File: src/rtl/lazy_issue_controller_pkg.sv
`default_nettype none
// ============================================================================
//  Module   : lazy_issue_controller_pkg
//  Purpose  : Shared state encoding and default widths for the lazy issue
//             controller and its sequence holding register.
//  Revision : 1.0 - initial release
// ============================================================================
package lazy_issue_controller_pkg;

  // Default geometry: 64-byte jobs, 4-byte lazy window.
  localparam int DEF_JOB_LEN_LOG2    = 6;
  localparam int DEF_LAZY_LEN        = 4;
  localparam int DEF_SEQ_LL_BITS     = 7;
  localparam int DEF_SEQ_ML_BITS     = 8;
  localparam int DEF_SEQ_OFFSET_BITS = 15;
  localparam int DEF_TIMEOUT_CYCLES  = 64;

  // Controller states.
  typedef enum logic [2:0] {
    ST_IDLE  = 3'd0,
    ST_ISSUE = 3'd1,
    ST_WAIT  = 3'd2,
    ST_EMIT  = 3'd3,
    ST_SKIP  = 3'd4
  } ctrl_state_t;

  // Width of a counter that must be able to hold max_val.
  function automatic int cnt_width(input int max_val);
    return $clog2(max_val + 1);
  endfunction

endpackage
`default_nettype wire

File: src/rtl/lazy_seq_out_reg.sv
`default_nettype none
// ============================================================================
//  Module   : lazy_seq_out_reg
//  Purpose  : One-entry valid/ready holding register for committed sequences.
//             Contents are frozen while valid is high and ready is low.
//  Revision : 1.0 - initial release
// ============================================================================
module lazy_seq_out_reg #(
  parameter int LL_BITS     = 7,
  parameter int ML_BITS     = 8,
  parameter int OFFSET_BITS = 15
) (
  input  logic                   clk,
  input  logic                   rst_n,
  input  logic                   load,
  input  logic [LL_BITS-1:0]     load_ll,
  input  logic [ML_BITS-1:0]     load_ml,
  input  logic [OFFSET_BITS-1:0] load_offset,
  input  logic                   load_eoj,
  input  logic                   load_delim,
  input  logic                   ready,
  output logic                   valid,
  output logic [LL_BITS-1:0]     ll,
  output logic [ML_BITS-1:0]     ml,
  output logic [OFFSET_BITS-1:0] offset,
  output logic                   eoj,
  output logic                   delim
);

  // Capture a new sequence on load, drop valid once the consumer takes it.
  always_ff @(posedge clk or negedge rst_n) begin
    if (!rst_n) begin
      valid  <= 1'b0;
      ll     <= '0;
      ml     <= '0;
      offset <= '0;
      eoj    <= 1'b0;
      delim  <= 1'b0;
    end else if (load) begin
      valid  <= 1'b1;
      ll     <= load_ll;
      ml     <= load_ml;
      offset <= load_offset;
      eoj    <= load_eoj;
      delim  <= load_delim;
    end else if (valid && ready) begin
      valid  <= 1'b0;
    end
  end

endmodule
`default_nettype wire

File: src/rtl/lazy_issue_controller.sv
`default_nettype none
// ============================================================================
//  Module   : lazy_issue_controller
//  Purpose  : Per-job issue/retire controller. Issues one lazy match request
//             at a time, consumes the returned summary to advance the literal
//             and lazy-window pointers, emits committed sequences and carries
//             the match overlap into the following job.
//  Revision : 1.0 - initial release
// ============================================================================
module lazy_issue_controller
  import lazy_issue_controller_pkg::*;
#(
  parameter int JOB_LEN_LOG2    = DEF_JOB_LEN_LOG2,
  parameter int LAZY_LEN        = DEF_LAZY_LEN,
  parameter int SEQ_LL_BITS     = DEF_SEQ_LL_BITS,
  parameter int SEQ_ML_BITS     = DEF_SEQ_ML_BITS,
  parameter int SEQ_OFFSET_BITS = DEF_SEQ_OFFSET_BITS,
  parameter int TIMEOUT_CYCLES  = DEF_TIMEOUT_CYCLES
) (
  input  logic                       clk,
  input  logic                       rst_n,
  // job intake
  input  logic                       i_job_valid,
  output logic                       o_job_ready,
  input  logic                       i_job_delim,
  // match request
  output logic                       o_req_valid,
  input  logic                       i_req_ready,
  output logic [JOB_LEN_LOG2-1:0]    o_req_match_head_ptr,
  output logic [JOB_LEN_LOG2-1:0]    o_req_seq_head_ptr,
  output logic                       o_req_delim,
  // returned summary
  input  logic                       i_summary_done,
  input  logic [JOB_LEN_LOG2-1:0]    i_summary_seq_head_ptr,
  input  logic [SEQ_LL_BITS-1:0]     i_summary_ll,
  input  logic [SEQ_ML_BITS-1:0]     i_summary_ml,
  input  logic [SEQ_OFFSET_BITS-1:0] i_summary_offset,
  input  logic                       i_summary_delim,
  input  logic                       i_summary_eoj,
  input  logic                       i_move_to_next_job,
  input  logic [SEQ_ML_BITS-1:0]     i_summary_overlap_len,
  input  logic [JOB_LEN_LOG2-1:0]    i_move_forward,
  // committed sequence
  output logic                       o_seq_valid,
  input  logic                       i_seq_ready,
  output logic [SEQ_LL_BITS-1:0]     o_seq_ll,
  output logic [SEQ_ML_BITS-1:0]     o_seq_ml,
  output logic [SEQ_OFFSET_BITS-1:0] o_seq_offset,
  output logic                       o_seq_eoj,
  output logic                       o_seq_delim,
  // errors
  output logic                       o_err_unexpected,
  output logic                       o_err_timeout
);

  localparam int TMR_BITS = cnt_width(TIMEOUT_CYCLES);
  localparam int JOB_LEN  = 1 << JOB_LEN_LOG2;

  localparam logic [JOB_LEN_LOG2-1:0] LAZY_STEP     = JOB_LEN_LOG2'(LAZY_LEN);
  localparam logic [SEQ_ML_BITS-1:0]  JOB_LEN_CARRY = SEQ_ML_BITS'(JOB_LEN);
  localparam logic [TMR_BITS-1:0]     TMR_LIMIT     = TMR_BITS'(TIMEOUT_CYCLES);
  localparam logic [TMR_BITS-1:0]     TMR_ONE       = TMR_BITS'(1);

  ctrl_state_t             state;
  logic [JOB_LEN_LOG2-1:0] seq_head;
  logic [JOB_LEN_LOG2-1:0] match_head;
  logic [SEQ_ML_BITS-1:0]  carry;
  logic                    job_delim;
  logic [TMR_BITS-1:0]     wait_cnt;
  logic                    job_ready;
  logic                    req_valid;
  logic                    err_unexpected;
  logic                    err_timeout;

  logic                    job_fire;
  logic                    req_fire;
  logic                    seq_fire;
  logic                    sum_ok;
  logic                    sum_bad;
  logic                    sum_retire;
  logic                    sum_commit;
  logic                    skip_emit;
  logic [JOB_LEN_LOG2-1:0] next_seq_head;

  logic                       load;
  logic [SEQ_LL_BITS-1:0]     load_ll;
  logic [SEQ_ML_BITS-1:0]     load_ml;
  logic [SEQ_OFFSET_BITS-1:0] load_offset;
  logic                       load_eoj;
  logic                       load_delim;

  // Handshakes and summary classification.
  always_comb begin
    job_fire      = i_job_valid && job_ready;
    req_fire      = req_valid && i_req_ready;
    seq_fire      = o_seq_valid && i_seq_ready;
    // A summary is only meaningful in WAIT and only for the run we asked about.
    sum_ok        = i_summary_done && (state == ST_WAIT) &&
                    (i_summary_seq_head_ptr == seq_head);
    sum_bad       = i_summary_done && !sum_ok;
    // Either end-of-job flag retires the current job.
    sum_retire    = i_summary_eoj || i_move_to_next_job;
    sum_commit    = sum_ok && (sum_retire || (i_summary_ml != '0));
    skip_emit     = (state == ST_SKIP) && job_delim;
    next_seq_head = seq_head + i_move_forward;
  end

  // Select what goes into the sequence register: a summary or a block-closing empty record.
  always_comb begin
    load        = sum_commit || skip_emit;
    load_ll     = i_summary_ll;
    load_ml     = i_summary_ml;
    load_offset = i_summary_offset;
    load_eoj    = sum_retire;
    load_delim  = i_summary_delim;
    if (skip_emit) begin
      load_ll     = '0;
      load_ml     = '0;
      load_offset = '0;
      load_eoj    = 1'b1;
      load_delim  = 1'b1;
    end
  end

  // Main controller: state, pointers, carry, timeout and the registered handshake outputs.
  always_ff @(posedge clk or negedge rst_n) begin
    if (!rst_n) begin
      state       <= ST_IDLE;
      seq_head    <= '0;
      match_head  <= '0;
      carry       <= '0;
      job_delim   <= 1'b0;
      wait_cnt    <= '0;
      job_ready   <= 1'b1;
      req_valid   <= 1'b0;
      err_timeout <= 1'b0;
    end else begin
      case (state)
        ST_IDLE: begin
          if (job_fire) begin
            seq_head   <= carry[JOB_LEN_LOG2-1:0];
            match_head <= carry[JOB_LEN_LOG2-1:0];
            job_delim  <= i_job_delim;
            job_ready  <= 1'b0;
            // A carry of a whole job or more means this job is fully covered.
            if (carry >= JOB_LEN_CARRY) begin
              state <= ST_SKIP;
            end else begin
              state     <= ST_ISSUE;
              req_valid <= 1'b1;
            end
          end
        end

        ST_ISSUE: begin
          if (req_fire) begin
            req_valid <= 1'b0;
            wait_cnt  <= '0;
            state     <= ST_WAIT;
          end
        end

        ST_WAIT: begin
          if (wait_cnt != TMR_LIMIT) begin
            wait_cnt <= wait_cnt + TMR_ONE;
          end
          if (wait_cnt == (TMR_LIMIT - TMR_ONE)) begin
            err_timeout <= 1'b1;
          end
          if (sum_ok) begin
            if (sum_retire) begin
              carry <= job_delim ? '0 : i_summary_overlap_len;
              state <= ST_EMIT;
            end else if (i_summary_ml != '0) begin
              seq_head   <= next_seq_head;
              match_head <= next_seq_head;
              state      <= ST_EMIT;
            end else begin
              // No match committed: slide the lazy window and ask again.
              match_head <= match_head + LAZY_STEP;
              req_valid  <= 1'b1;
              state      <= ST_ISSUE;
            end
          end
        end

        ST_EMIT: begin
          if (seq_fire) begin
            if (o_seq_eoj) begin
              job_ready <= 1'b1;
              state     <= ST_IDLE;
            end else begin
              req_valid <= 1'b1;
              state     <= ST_ISSUE;
            end
          end
        end

        ST_SKIP: begin
          if (job_delim) begin
            carry <= '0;
            state <= ST_EMIT;
          end else begin
            carry     <= carry - JOB_LEN_CARRY;
            job_ready <= 1'b1;
            state     <= ST_IDLE;
          end
        end

        default: begin
          job_ready <= 1'b1;
          req_valid <= 1'b0;
          state     <= ST_IDLE;
        end
      endcase
    end
  end

  // One-cycle error pulse for any summary that arrives out of place.
  always_ff @(posedge clk or negedge rst_n) begin
    if (!rst_n) begin
      err_unexpected <= 1'b0;
    end else begin
      err_unexpected <= sum_bad;
    end
  end

  lazy_seq_out_reg #(
    .LL_BITS     (SEQ_LL_BITS),
    .ML_BITS     (SEQ_ML_BITS),
    .OFFSET_BITS (SEQ_OFFSET_BITS)
  ) u_seq_out (
    .clk         (clk),
    .rst_n       (rst_n),
    .load        (load),
    .load_ll     (load_ll),
    .load_ml     (load_ml),
    .load_offset (load_offset),
    .load_eoj    (load_eoj),
    .load_delim  (load_delim),
    .ready       (i_seq_ready),
    .valid       (o_seq_valid),
    .ll          (o_seq_ll),
    .ml          (o_seq_ml),
    .offset      (o_seq_offset),
    .eoj         (o_seq_eoj),
    .delim       (o_seq_delim)
  );

  assign o_job_ready          = job_ready;
  assign o_req_valid          = req_valid;
  assign o_req_match_head_ptr = match_head;
  assign o_req_seq_head_ptr   = seq_head;
  assign o_req_delim          = job_delim;
  assign o_err_unexpected     = err_unexpected;
  assign o_err_timeout        = err_timeout;

endmodule
`default_nettype wire

File: config.mk
export PLATFORM = ihp-sg13g2
export DESIGN_NAME = lazy_issue_controller
export DESIGN_NICKNAME = d
export VERILOG_FILES = /design/src/rtl/lazy_issue_controller_pkg.sv /design/src/rtl/lazy_seq_out_reg.sv /design/src/rtl/lazy_issue_controller.sv
export SDC_FILE = /design/constraint.sdc
export NUM_CORES = 1
export LEC_CHECK = 0
export BUFFER_PORTS_ARGS = -buffer_cell sg13g2_buf_2
export CAP_MARGIN = 20
export CORE_AREA = 20 20 128 238
export DETAILED_ROUTE_END_ITERATION = 10
export DIE_AREA = 0 0 148 258
export PLACE_DENSITY = 0.59
export SLEW_MARGIN = 5
export SYNTH_ARGS = -nofsm -noshare
export SYNTH_HDL_FRONTEND = slang
export SYNTH_HIERARCHICAL = 1
export SYNTH_SLANG_ARGS = --single-unit
File: constraint.sdc
create_clock -name clk -period 1.2 [get_ports clk]
set_input_delay 0 -clock clk [delete_from_list [all_inputs] [get_ports clk]]
set_output_delay 0 -clock clk [all_outputs]
set_load 0.03 [all_outputs]
==> results of run 1 <==
## area by class of cell
class	count	area [um^2]	share of cell area, %
Clock buffer	17	749	7.40
Multi-Input combinational cell	278	3180	31.4
Inverter	19	103	1.02
Clock inverter	12	65.3	0.645
Sequential cell	68	3340	33.0
Timing Repair Buffer	242	2690	26.5
## registers in the layout (all words and copies together), names as in the netlist, 3 cells and up
name and cells:
u_seq_out/offset 15, wait_cnt 7, state 3, carry 8, o_req_match_head_ptr 6, u_seq_out/ll 7
o_req_seq_head_ptr 6, u_seq_out/ml 8
## stage by stage
stage | std cells | setup slack, ps | TNS (ps)
2_1_floorplan | 383 | -0.600 | -4.27
3_3_place_gp | 547 | -53.3 | -263
3_5_place_dp | 547 | -76.9 | -321
4_1_cts | 626 | -53.0 | -432
5_1_grt | 636 | -117 | -3290
6_report | 636 | -52.0 | -431
## worst min-delay path, cell delays in order
cell and delay, ps:
buf_2 50, nor2_1 100, nand2_1 60, mux2_1 80
## cells in the final DEF (no fill, tap or decap), types with 6 or more instances in the layout
master | synthesis | layout
a21o_1 | 8 | 8
a21oi_1 | 16 | 12
a21oi_2 | 2 | 6
a22oi_1 | 10 | 10
and2_1 | 37 | 35
and3_1 | 7 | 7
buf_1 | 7 | 62
buf_16 | 4 | 18
buf_2 | 4 | 118
buf_8 | 2 | 15
dfrbpq_1 | 68 | 61
dfrbpq_2 | 0 | 7
dlygate4sd3_1 | 0 | 43
inv_1 | 19 | 31
mux2_1 | 37 | 37
nand2_1 | 27 | 16
nand2_2 | 1 | 12
nand2b_1 | 12 | 11
nand3_1 | 6 | 6
nor2_1 | 20 | 16
nor2_2 | 2 | 6
o21ai_1 | 32 | 32
or2_1 | 9 | 8
xnor2_1 | 14 | 14
## what timing repair did
action / CTS / global route
pin swaps: 11 / 32
setup buffers: 7 / 10
gates resized for setup: 15 / 33
setup endpoints to repair: 27 / 56
hold endpoints to repair: 43 / 0
hold buffers: 43 / 0
## cells in the mapped netlist, types with 8 or more instances
master / instances / share of area, %
o21ai_1: 32 / 4.2
a22oi_1: 10 / 1.6
a21o_1: 8 / 1.5
dfrbpq_1: 68 / 49
nor2_1: 20 / 2.1
xnor2_1: 14 / 3.0
or2_1: 9 / 1.2
a21oi_1: 16 / 2.1
nand2_1: 27 / 2.9
and2_1: 37 / 4.9
inv_1: 19 / 1.5
mux2_1: 37 / 9.8
nand2b_1: 12 / 1.6
## worst paths after layout
kind	end	cells past startpoint	slack, ps	from
setup / recovery	o_req_match_head_ptr[4]$_DFFE_PN0P_	7	-50	o_req_seq_head_ptr[2]$_DFFE_PN0P_
hold / removal	u_seq_out/eoj$_DFFE_PN0P_	4	70	i_summary_eoj
setup reg to reg	o_req_match_head_ptr[4]$_DFFE_PN0P_	7	-50	o_req_seq_head_ptr[2]$_DFFE_PN0P_
hold reg to reg	o_err_timeout$_DFFE_PN0P_	1	280	o_err_timeout$_DFFE_PN0P_
max in group asynchronous	wait_cnt[0]$_DFFE_PN0P_	4	410	rst_n
min in group asynchronous	u_seq_out/ml[0]$_DFFE_PN0P_	2	320	rst_n
## layer usage
layer / routed length, um / up-vias / share of wire (%) / GRT usage, %
Metal2: 8880 / 1564 / 53 / 16.1
Metal5: 0 / - / 0 / 0
Metal3: 7460 / 88 / 44 / 9.49
Metal1: - / 1866 / - / -
Metal4: 576 / 0 / 3.4 / 0.0487
## where the power goes
| part | switching, uW | internal (uW) |
|---|---|---|
| registers | 408 | 4310 |
| logic | 2190 | 1990 |
| clock network | 831 | 2020 |
| total | 3430 | 8320 |
## cell families (layout without fill, tap and decap cells)
logic type / Yosys count / count (layout) / synth area share (%)
AO/OA/AOI/OAI: 72 / 72 / 10.7
XOR/XNOR: 19 / 19 / 4.02
buffers and inverters: 37 / 290 / 6.33
flip-flops: 68 / 68 / 48.6
multiplexers: 40 / 40 / 10.7
AND/OR/NAND/NOR: 147 / 147 / 19.7
==> results.json, run 1 <==
{
  "syn_avg_cell_area_um2": 17.9,
  "die_h_um": 258,
  "dp_hpwl_mm": 12.9,
  "cts_tree": "done",
  "critPathArrivalTime_ps": 1420,
  "n_tap_cell": 0,
  "ys_seq_elements": 68,
  "fin_area_um2": 10100,
  "drv_fanout": 1,
  "htreeDepth": 4,
  "fillers": 1368,
  "worst_pin_slew_ps": 300,
  "nNetsFinal": 686,
  "cts.path.max_buffers": 2,
  "area_delta_synth_final_pct": 47.8,
  "numClockSinks": 68,
  "leakage_uw": 0.873,
  "grt_usage_pct": 6.20,
  "drt_wl_total_mm": 16.9,
  "ys_warn_count": 4,
  "coreArea_um2": 22800,
  "hold_path_class": "in2reg",
  "design.die.area_um2": 38200,
  "max_freq_ghz": 0.799,
  "slowest_stage": "a221oi_1",
  "drt_pass1_iterations": 4,
  "wl_per_cell_um": 26.6,
  "drc": 0,
  "syn_inst": 383,
  "syn_nets": 443,
  "setup_viol": 31,
  "numCtsBuffers": 17,
  "p_per_area_nw_per_um2": 1160,
  "ant_nets": 0,
  "final_util_pct": 44.5,
  "start_util_pct": 30.1,
  "rsz0062_at_grt": "yes",
  "rows": 56,
  "synth_seq_area_share_pct": 48.6,
  "path_clk_slew_ps": 30,
  "gp_congestion": 0.565,
  "max_slew_margin_pct": 88.0,
  "worst-path-buf-inv": 1,
  "placed_area_um2": 8200,
  "worstPathRequired_ps": 1360,
  "syn_area_um2": 6850,
  "crit_fanout": 3,
  "hold_slack_ps": 69.2,
  "layout-drive-gt1-share_pct": 31.1,
  "clkLatencyLatePin_ps": 290,
  "crit_family": "compound AO/OA/AOI/OAI gates",
  "fin_skew_ps": 5.61,
  "peakVddDrop_uv": 12500,
  "avgViaCountPerCell": 5.53,
  "timing_hold_violations_final": 0,
  "diodes": 0,
  "grt_pass1_wl_mm": 25.5,
  "finalWorstSetupSlack_ps": -52.0,
  "io_pins": 110,
  "maxCapViolations": 0,
  "initialDrtViolationCount": 150,
  "vias": 3518,
  "finalMaxSlewViolations": 0,
  "grt_overflow": 0,
  "grt_pass1_vias": 3647,
  "die_w_um": 148,
  "path_cells": "buf_8, a21oi_2, a221oi_1, o21ai_1, xnor2_1, mux2_1, a22oi_1",
  "critical_path_class": "reg2reg",
  "violations": "fanout limit, setup timing",
  "max_stage_delay_ps": 220,
  "worst_setup_path_end_kind": "flip-flop",
  "startpoint_type": "flip-flop",
  "grt_start_max_net_pins": 17,
  "cts_root_buffer": "buf_8",
  "post-route-min-period_ps": 1250,
  "yosysUniqueCellTypes": 36,
  "status": "complete, but fails checks",
  "antenna_found_initial": 0,
  "power_uw": 11700,
  "synth_ff_type": "dfrbpq_1",
  "fin_crit_sh_pct": 104,
  "numPortBuffers": 109
}
(Power assumes the default switching activity.)
==> inputs of run 2 (changes only) <==
--- a/config.mk
+++ b/config.mk
@@ -7,12 +7,11 @@
 export LEC_CHECK = 0
 export BUFFER_PORTS_ARGS = -buffer_cell sg13g2_buf_2
 export CAP_MARGIN = 20
-export CORE_AREA = 20 20 128 238
+export CORE_AREA = 20 20 127 235
 export DETAILED_ROUTE_END_ITERATION = 10
-export DIE_AREA = 0 0 148 258
-export PLACE_DENSITY = 0.59
+export DIE_AREA = 0 0 147 255
+export PLACE_DENSITY = 0.57
 export SLEW_MARGIN = 5
 export SYNTH_ARGS = -nofsm -noshare
 export SYNTH_HDL_FRONTEND = slang
-export SYNTH_HIERARCHICAL = 1
 export SYNTH_SLANG_ARGS = --single-unit
==> constraint.sdc (replaced) <==
create_clock -name clk -period 1.6 [get_ports clk]
set_input_delay 0 -clock clk [delete_from_list [all_inputs] [get_ports clk]]
set_output_delay 0 -clock clk [all_outputs]
set_load 0.03 [all_outputs]
==> run 2 against run 1 <==
The flow finishes with violations (fanout limit). Sequential share of layout area rose by 2.4 points. Critical endpoint is now carry[5]$_DFFE_PN0P_. Count of clock-buffer cells in the layout unchanged. Total power decreased by 39%.
==> results.json, run 2 <==
{
  "worst_setup_path_end_kind": "flip-flop",
  "cts.path.max_buffers": 2,
  "setup_tns_ps": 0,
  "worst-path-buf-inv": 2,
  "gp_congestion": 0.548,
  "status": "complete, but fails checks",
  "start_util_pct": 29.4,
  "post-synth-top-count-cell": "nand2_1",
  "wl_metal3_mm": 7.70,
  "cts_tree": "done",
  "critPathMostFrequentCell": "o21ai_1",
  "wl_per_cell_um": 26.3,
  "rsz0062_at_grt": "no",
  "synth_area_leaders": "dfrbpq_1 50%, nand2_1 10%, o21ai_1 9.2%",
  "layout-drive-gt1-share_pct": 21.9,
  "initialDrtViolationCount": 194,
  "grt_usage_pct": 6.26,
  "p_per_area_nw_per_um2": 765,
  "drt_pass1_iterations": 5,
  "coreArea_um2": 22600,
  "startpoint_type": "flip-flop",
  "crit_fanout": 6,
  "leakage_uw": 0.889,
  "rows": 56,
  "max_slew_margin_pct": 89.8,
  "drv_fanout": 1,
  "ant_nets": 0,
  "netlist.top_cell.by_area": "dfrbpq_1",
  "grt_pass1_vias": 3768,
  "antenna_found_initial": 0,
  "max_freq_ghz": 0.679,
  "syn_avg_cell_area_um2": 15.4,
  "post-route-min-period_ps": 1470,
  "synth_top_cell_area_share_pct": 50.3,
  "grt_overflow": 0,
  "io_pins": 110,
  "reg_top3": "u_seq_out.offset (15), carry (8), u_seq_out.ml (8)",
  "dr_wl_metal4_um": 554,
  "ys_seq_elements": 68,
  "layout_common_cells": "114 x buf_2, 92 x nand2_1, 68 x dfrbpq_1, 67 x o21ai_1, 47 x buf_1",
  "die_w_um": 147,
  "area_delta_synth_final_pct": 41.9,
  "syn_nets": 490,
  "nNetsFinal": 694,
  "numCtsBuffers": 17,
  "finalWorstSetupSlack_ps": 127,
  "crit_family": "simple AND/OR/NAND/NOR gates",
  "numPortBuffers": 109,
  "drt_wl_total_mm": 16.9,
  "avgViaCountPerCell": 5.84,
  "dp_hpwl_mm": 13.4,
  "syn_area_um2": 6630,
  "die_h_um": 255,
  "synth_seq_area_share_pct": 50.3,
  "critPathArrivalTime_ps": 1640,
  "violations": "fanout limit",
  "fin_crit_sh_pct": 92.1,
  "synth_ff_type": "dfrbpq_1",
  "worst_pin_slew_ps": 257,
  "yosysUniqueCellTypes": 30,
  "hold_path_class": "in2reg",
  "ys_warn_count": 1,
  "wl_metal2_mm": 8.63,
  "fin_skew_ps": 21.2,
  "setup_viol": 0,
  "n_tap_cell": 0,
  "power_uw": 7190,
  "layout_commonest_cell": "buf_2",
  "peakVddDrop_uv": 14900,
  "finalMaxSlewViolations": 0,
  "slowest_stage": "dfrbpq_1",
  "critical_path_class": "reg2reg",
  "numClockSinks": 68,
  "cts_root_buffer": "buf_8",
  "path_clk_slew_ps": 30,
  "design.die.area_um2": 37500,
  "max_stage_delay_ps": 260,
  "drc": 0,
  "path_cells": "xnor2_1, nand4_1, buf_2, nor4_2, o21ai_1, buf_1, nor2_1, a22oi_1, o21ai_1",
  "diodes": 0,
  "worstPathRequired_ps": 1770,
  "hold_slack_ps": 39.1,
  "vias": 3762,
  "syn_inst": 430,
  "htreeDepth": 4,
  "top_register": "u_seq_out.offset",
  "pre_cts_ws_ps": 89.3,
  "largest_reg_flops": 15,
  "yosys-top-cells-count": "92 x nand2_1, 68 x dfrbpq_1, 67 x o21ai_1",
  "grt_start_max_net_pins": 17,
  "clkLatencyLatePin_ps": 310,
  "maxCapViolations": 0,
  "grt_pass1_wl_mm": 25.6,
  "timing_hold_violations_final": 0
}
-- run 2: cell count changes after synthesis, moves of 4 or more --
| cell | change |
|---|---|
| nand2_1 | +65 |
| o21ai_1 | +35 |
| mux2_1 | -32 |
| and2_1 | -25 |
| nor2_1 | +14 |
| nand2b_1 | -7 |
| and3_1 | -5 |
| buf_1 | +5 |
| buf_2 | +5 |
| a21o_1 | +4 |
| buf_16 | -4 |
-- run 2: cells by family after synthesis --
group | synth area share [%]
AO/OA/AOI/OAI | 17.1
AND/OR/NAND/NOR | 22.8
flip-flops | 50.3
buffers and inverters | 4.16
XOR/XNOR | 4.38
multiplexers | 1.37
-- run 2: path summary, 6_finish.rpt --
path                       slack, ps  cells after the start                         startpoint                               to
max                              130                      9  o_req_seq_head_ptr[2]$_DFFE_PN0P_             carry[5]$_DFFE_PN0P_
min                               40                      5          i_summary_seq_head_ptr[2]       o_err_unexpected$_DFF_PN0_
max reg2reg                      130                      9  o_req_seq_head_ptr[2]$_DFFE_PN0P_             carry[5]$_DFFE_PN0P_
min reg2reg                      280                      2    u_seq_out.offset[3]$_DFFE_PN0P_  u_seq_out.offset[3]$_DFFE_PN0P_
max in group asynchronous        760                      4                              rst_n      u_seq_out.ml[0]$_DFFE_PN0P_
min in group asynchronous        290                      2                              rst_n             carry[7]$_DFFE_PN0P_
-- run 2: timing repair --
item,in CTS,in global routing
resized for setup,0,2
setup buffers,0,5
hold buffers,44,0
endpoints found under the setup margin,0,19
endpoints found under the hold margin,44,0
-- run 2: where the power goes --
part	internal [uW]	total [uW]	switching (uW)
registers	2910	3150	245
clock network	1520	2150	632
logic	754	1890	1130
total	5180	7190	2010
-- run 2: worst min-delay path, cell delays in order --
cell	delay, ps
buf_2	60
xnor2_1	50
nand4_1	50
nor3_1	50
nor2b_1	60
-- run 2: stage by stage --
stage,instances,utilization (%),area [um^2]
floorplan,430,-,6630
global placement,566,34.6,7800
detailed placement,566,34.6,7800
CTS,639,41.4,9330
global route,644,41.7,9400
finish,644,41.7,9400
-- run 2: final cells by class --
type / count / area (um^2)
Inverter: 17 / 92.5
Clock buffer: 17 / 749
Fill cell: 1401 / 13200
Clock inverter: 12 / 65.3
Timing Repair Buffer: 207 / 2120
Sequential cell: 68 / 3330
Multi-Input combinational cell: 323 / 3040
-- run 2: per-layer routing --
layer | part of all wire [%] | track usage (%) | vias to the layer above
Metal4 | 3.3 | 0.0734 | 3
Metal3 | 45 | 9.68 | 105
Metal1 | - | - | 1936
Metal5 | 0.22 | 0 | -
Metal2 | 51 | 16.0 | 1718
==> inputs of run 3 (changes only) <==
--- a/config.mk
+++ b/config.mk
@@ -8,6 +8,7 @@
 export BUFFER_PORTS_ARGS = -buffer_cell sg13g2_buf_2
 export CAP_MARGIN = 20
 export CORE_AREA = 20 20 127 235
+export CTS_BUF_LIST = sg13g2_buf_16
 export DETAILED_ROUTE_END_ITERATION = 10
 export DIE_AREA = 0 0 147 255
 export PLACE_DENSITY = 0.57
==> run 3 against run 2 <==
The flow still finishes with violations (fanout limit). Worst setup slack better by 13 ps. Count of clock-buffer cells in the layout unchanged. Clock skew about the same. First-iteration DRC count down 5.7%. Clock power up 2%. Wire length about the same. Sequential cell count unchanged. Utilization down 0.11 points. Hold slack better by 14 ps.
==> results.json, run 3 (synthesis gave the netlist of run 2 again) <==
{
  "status": "complete, but fails checks",
  "violations": "fanout limit",
  "diodes": 0,
  "fin_crit_sh_pct": 91.3,
  "final_util_pct": 41.6,
  "layout_common_cells": "114 x buf_2, 92 x nand2_1, 68 x dfrbpq_1, 67 x o21ai_1, 47 x buf_1",
  "critical_path_class": "reg2reg",
  "worstPathRequired_ps": 1690,
  "cts_tree": "done",
  "grt_usage_pct": 6.27,
  "largest_reg_flops": 15,
  "maxCapViolations": 0,
  "peakVddDrop_uv": 15000,
  "crit_fanout": 5,
  "antenna_found_initial": 0,
  "nNetsFinal": 691,
  "max_freq_ghz": 0.685,
  "fin_skew_ps": 21.2,
  "die_w_um": 147,
  "p_per_area_nw_per_um2": 771,
  "grt_overflow": 0,
  "rsz0062_at_grt": "no",
  "cts.path.max_buffers": 2,
  "top_register": "u_seq_out.offset",
  "worst_setup_path_end_kind": "flip-flop",
  "design.die.area_um2": 37500,
  "vias": 3716,
  "drt_wl_total_mm": 16.9,
  "stdcell_count": 641,
  "layout-drive-gt1-share_pct": 22.2,
  "post-route-min-period_ps": 1460,
  "path_clk_slew_ps": 20,
  "setup_tns_ps": 0,
  "numCtsBuffers": 17,
  "grt_pass1_vias": 3767,
  "n_tap_cell": 0,
  "timing_hold_violations_final": 0,
  "area_delta_synth_final_pct": 41.5,
  "numClockSinks": 68,
  "max_slew_margin_pct": 89.5,
  "io_pins": 110,
  "drc": 0,
  "grt_start_max_net_pins": 17,
  "initialDrtViolationCount": 183,
  "drt_pass1_iterations": 4,
  "reg_top3": "u_seq_out.offset (15), carry (8), u_seq_out.ml (8)",
  "layout_commonest_cell": "buf_2",
  "hold_slack_ps": 53.2,
  "setup_viol": 0,
  "leakage_uw": 0.891,
  "clkLatencyLatePin_ps": 230,
  "gp_congestion": 0.548,
  "die_h_um": 255,
  "startpoint_type": "flip-flop",
  "ant_nets": 0,
  "cts_root_buffer": "buf_16",
  "start_util_pct": 29.4,
  "critPathArrivalTime_ps": 1550,
  "wl_per_cell_um": 26.4,
  "finalMaxSlewViolations": 0,
  "numPortBuffers": 109,
  "worst_pin_slew_ps": 262,
  "drv_fanout": 1,
  "coreArea_um2": 22600,
  "htreeDepth": 4,
  "rows": 56,
  "hold_path_class": "in2reg",
  "place_inst": 566,
  "dp_hpwl_mm": 13.4,
  "avgViaCountPerCell": 5.80,
  "grt_pass1_wl_mm": 25.6
}
==> run 3: critical path: stages, from the launching register on <==
cell and delay [ps]:
dfrbpq_1 240, xnor2_1 120, nand4_1 140, buf_2 120, nor4_2 160, o21ai_1 180
buf_1 140, nor2_1 60, a22oi_1 70, o21ai_1 90
==> run 3: repair_timing <==
item / CTS / global route
resized for setup: 0 / 3
endpoints found under the hold margin: 41 / 0
setup buffers: 0 / 5
hold buffers: 41 / 0
endpoints found under the setup margin: 0 / 36
==> run 3: area by class of cell <==
cell class / count / area (um^2)
clock buffer: 17 / 771
inverter: 17 / 92.5
clock inverter: 12 / 65.3
fill: 1399 / 13200
sequential: 68 / 3330
multi-input combinational: 323 / 3040
timing repair buffer: 204 / 2070
==> run 3: final timing paths <==
check                           slack, ps                         endpoint                               from  cells after the start
worst max-delay path                  140             carry[5]$_DFFE_PN0P_  o_req_seq_head_ptr[0]$_DFFE_PN0P_                      9
worst min-delay path                   50             carry[7]$_DFFE_PN0P_           i_summary_overlap_len[7]                      4
worst max register to register        140             carry[5]$_DFFE_PN0P_  o_req_seq_head_ptr[0]$_DFFE_PN0P_                      9
worst min register to register        280  u_seq_out.offset[3]$_DFFE_PN0P_    u_seq_out.offset[3]$_DFFE_PN0P_                      2
max in group asynchronous             690      u_seq_out.ml[0]$_DFFE_PN0P_                              rst_n                      4
min in group asynchronous             360             carry[7]$_DFFE_PN0P_                              rst_n                      2
==> run 3: where the power goes <==
| part | switching (uW) | internal, uW | total [uW] |
|---|---|---|---|
| clock network | 637 | 1550 | 2190 |
| logic | 1130 | 750 | 1880 |
| registers | 246 | 2910 | 3160 |
==> run 3: metrics by stage <==
stage	cell area, um^2	total power (uW)	setup WS [ps]
after floorplan	6630	4280	130
after global placement	7800	4930	143
after detailed placement	7800	4970	89.3
after CTS	9300	7250	64.2
after global routing	9380	7560	7.00
final	9380	7230	140
==> run 3: layer usage <==
metal | up-vias | GRT usage (%) | share of wire, % | wire length, um
Metal5 | - | 0 | 0 | 0
Metal2 | 1705 | 16.0 | 50 | 8540
Metal4 | 0 | 0.0734 | 3.4 | 584
Metal3 | 80 | 9.71 | 46 | 7820
Metal1 | 1931 | - | - | -
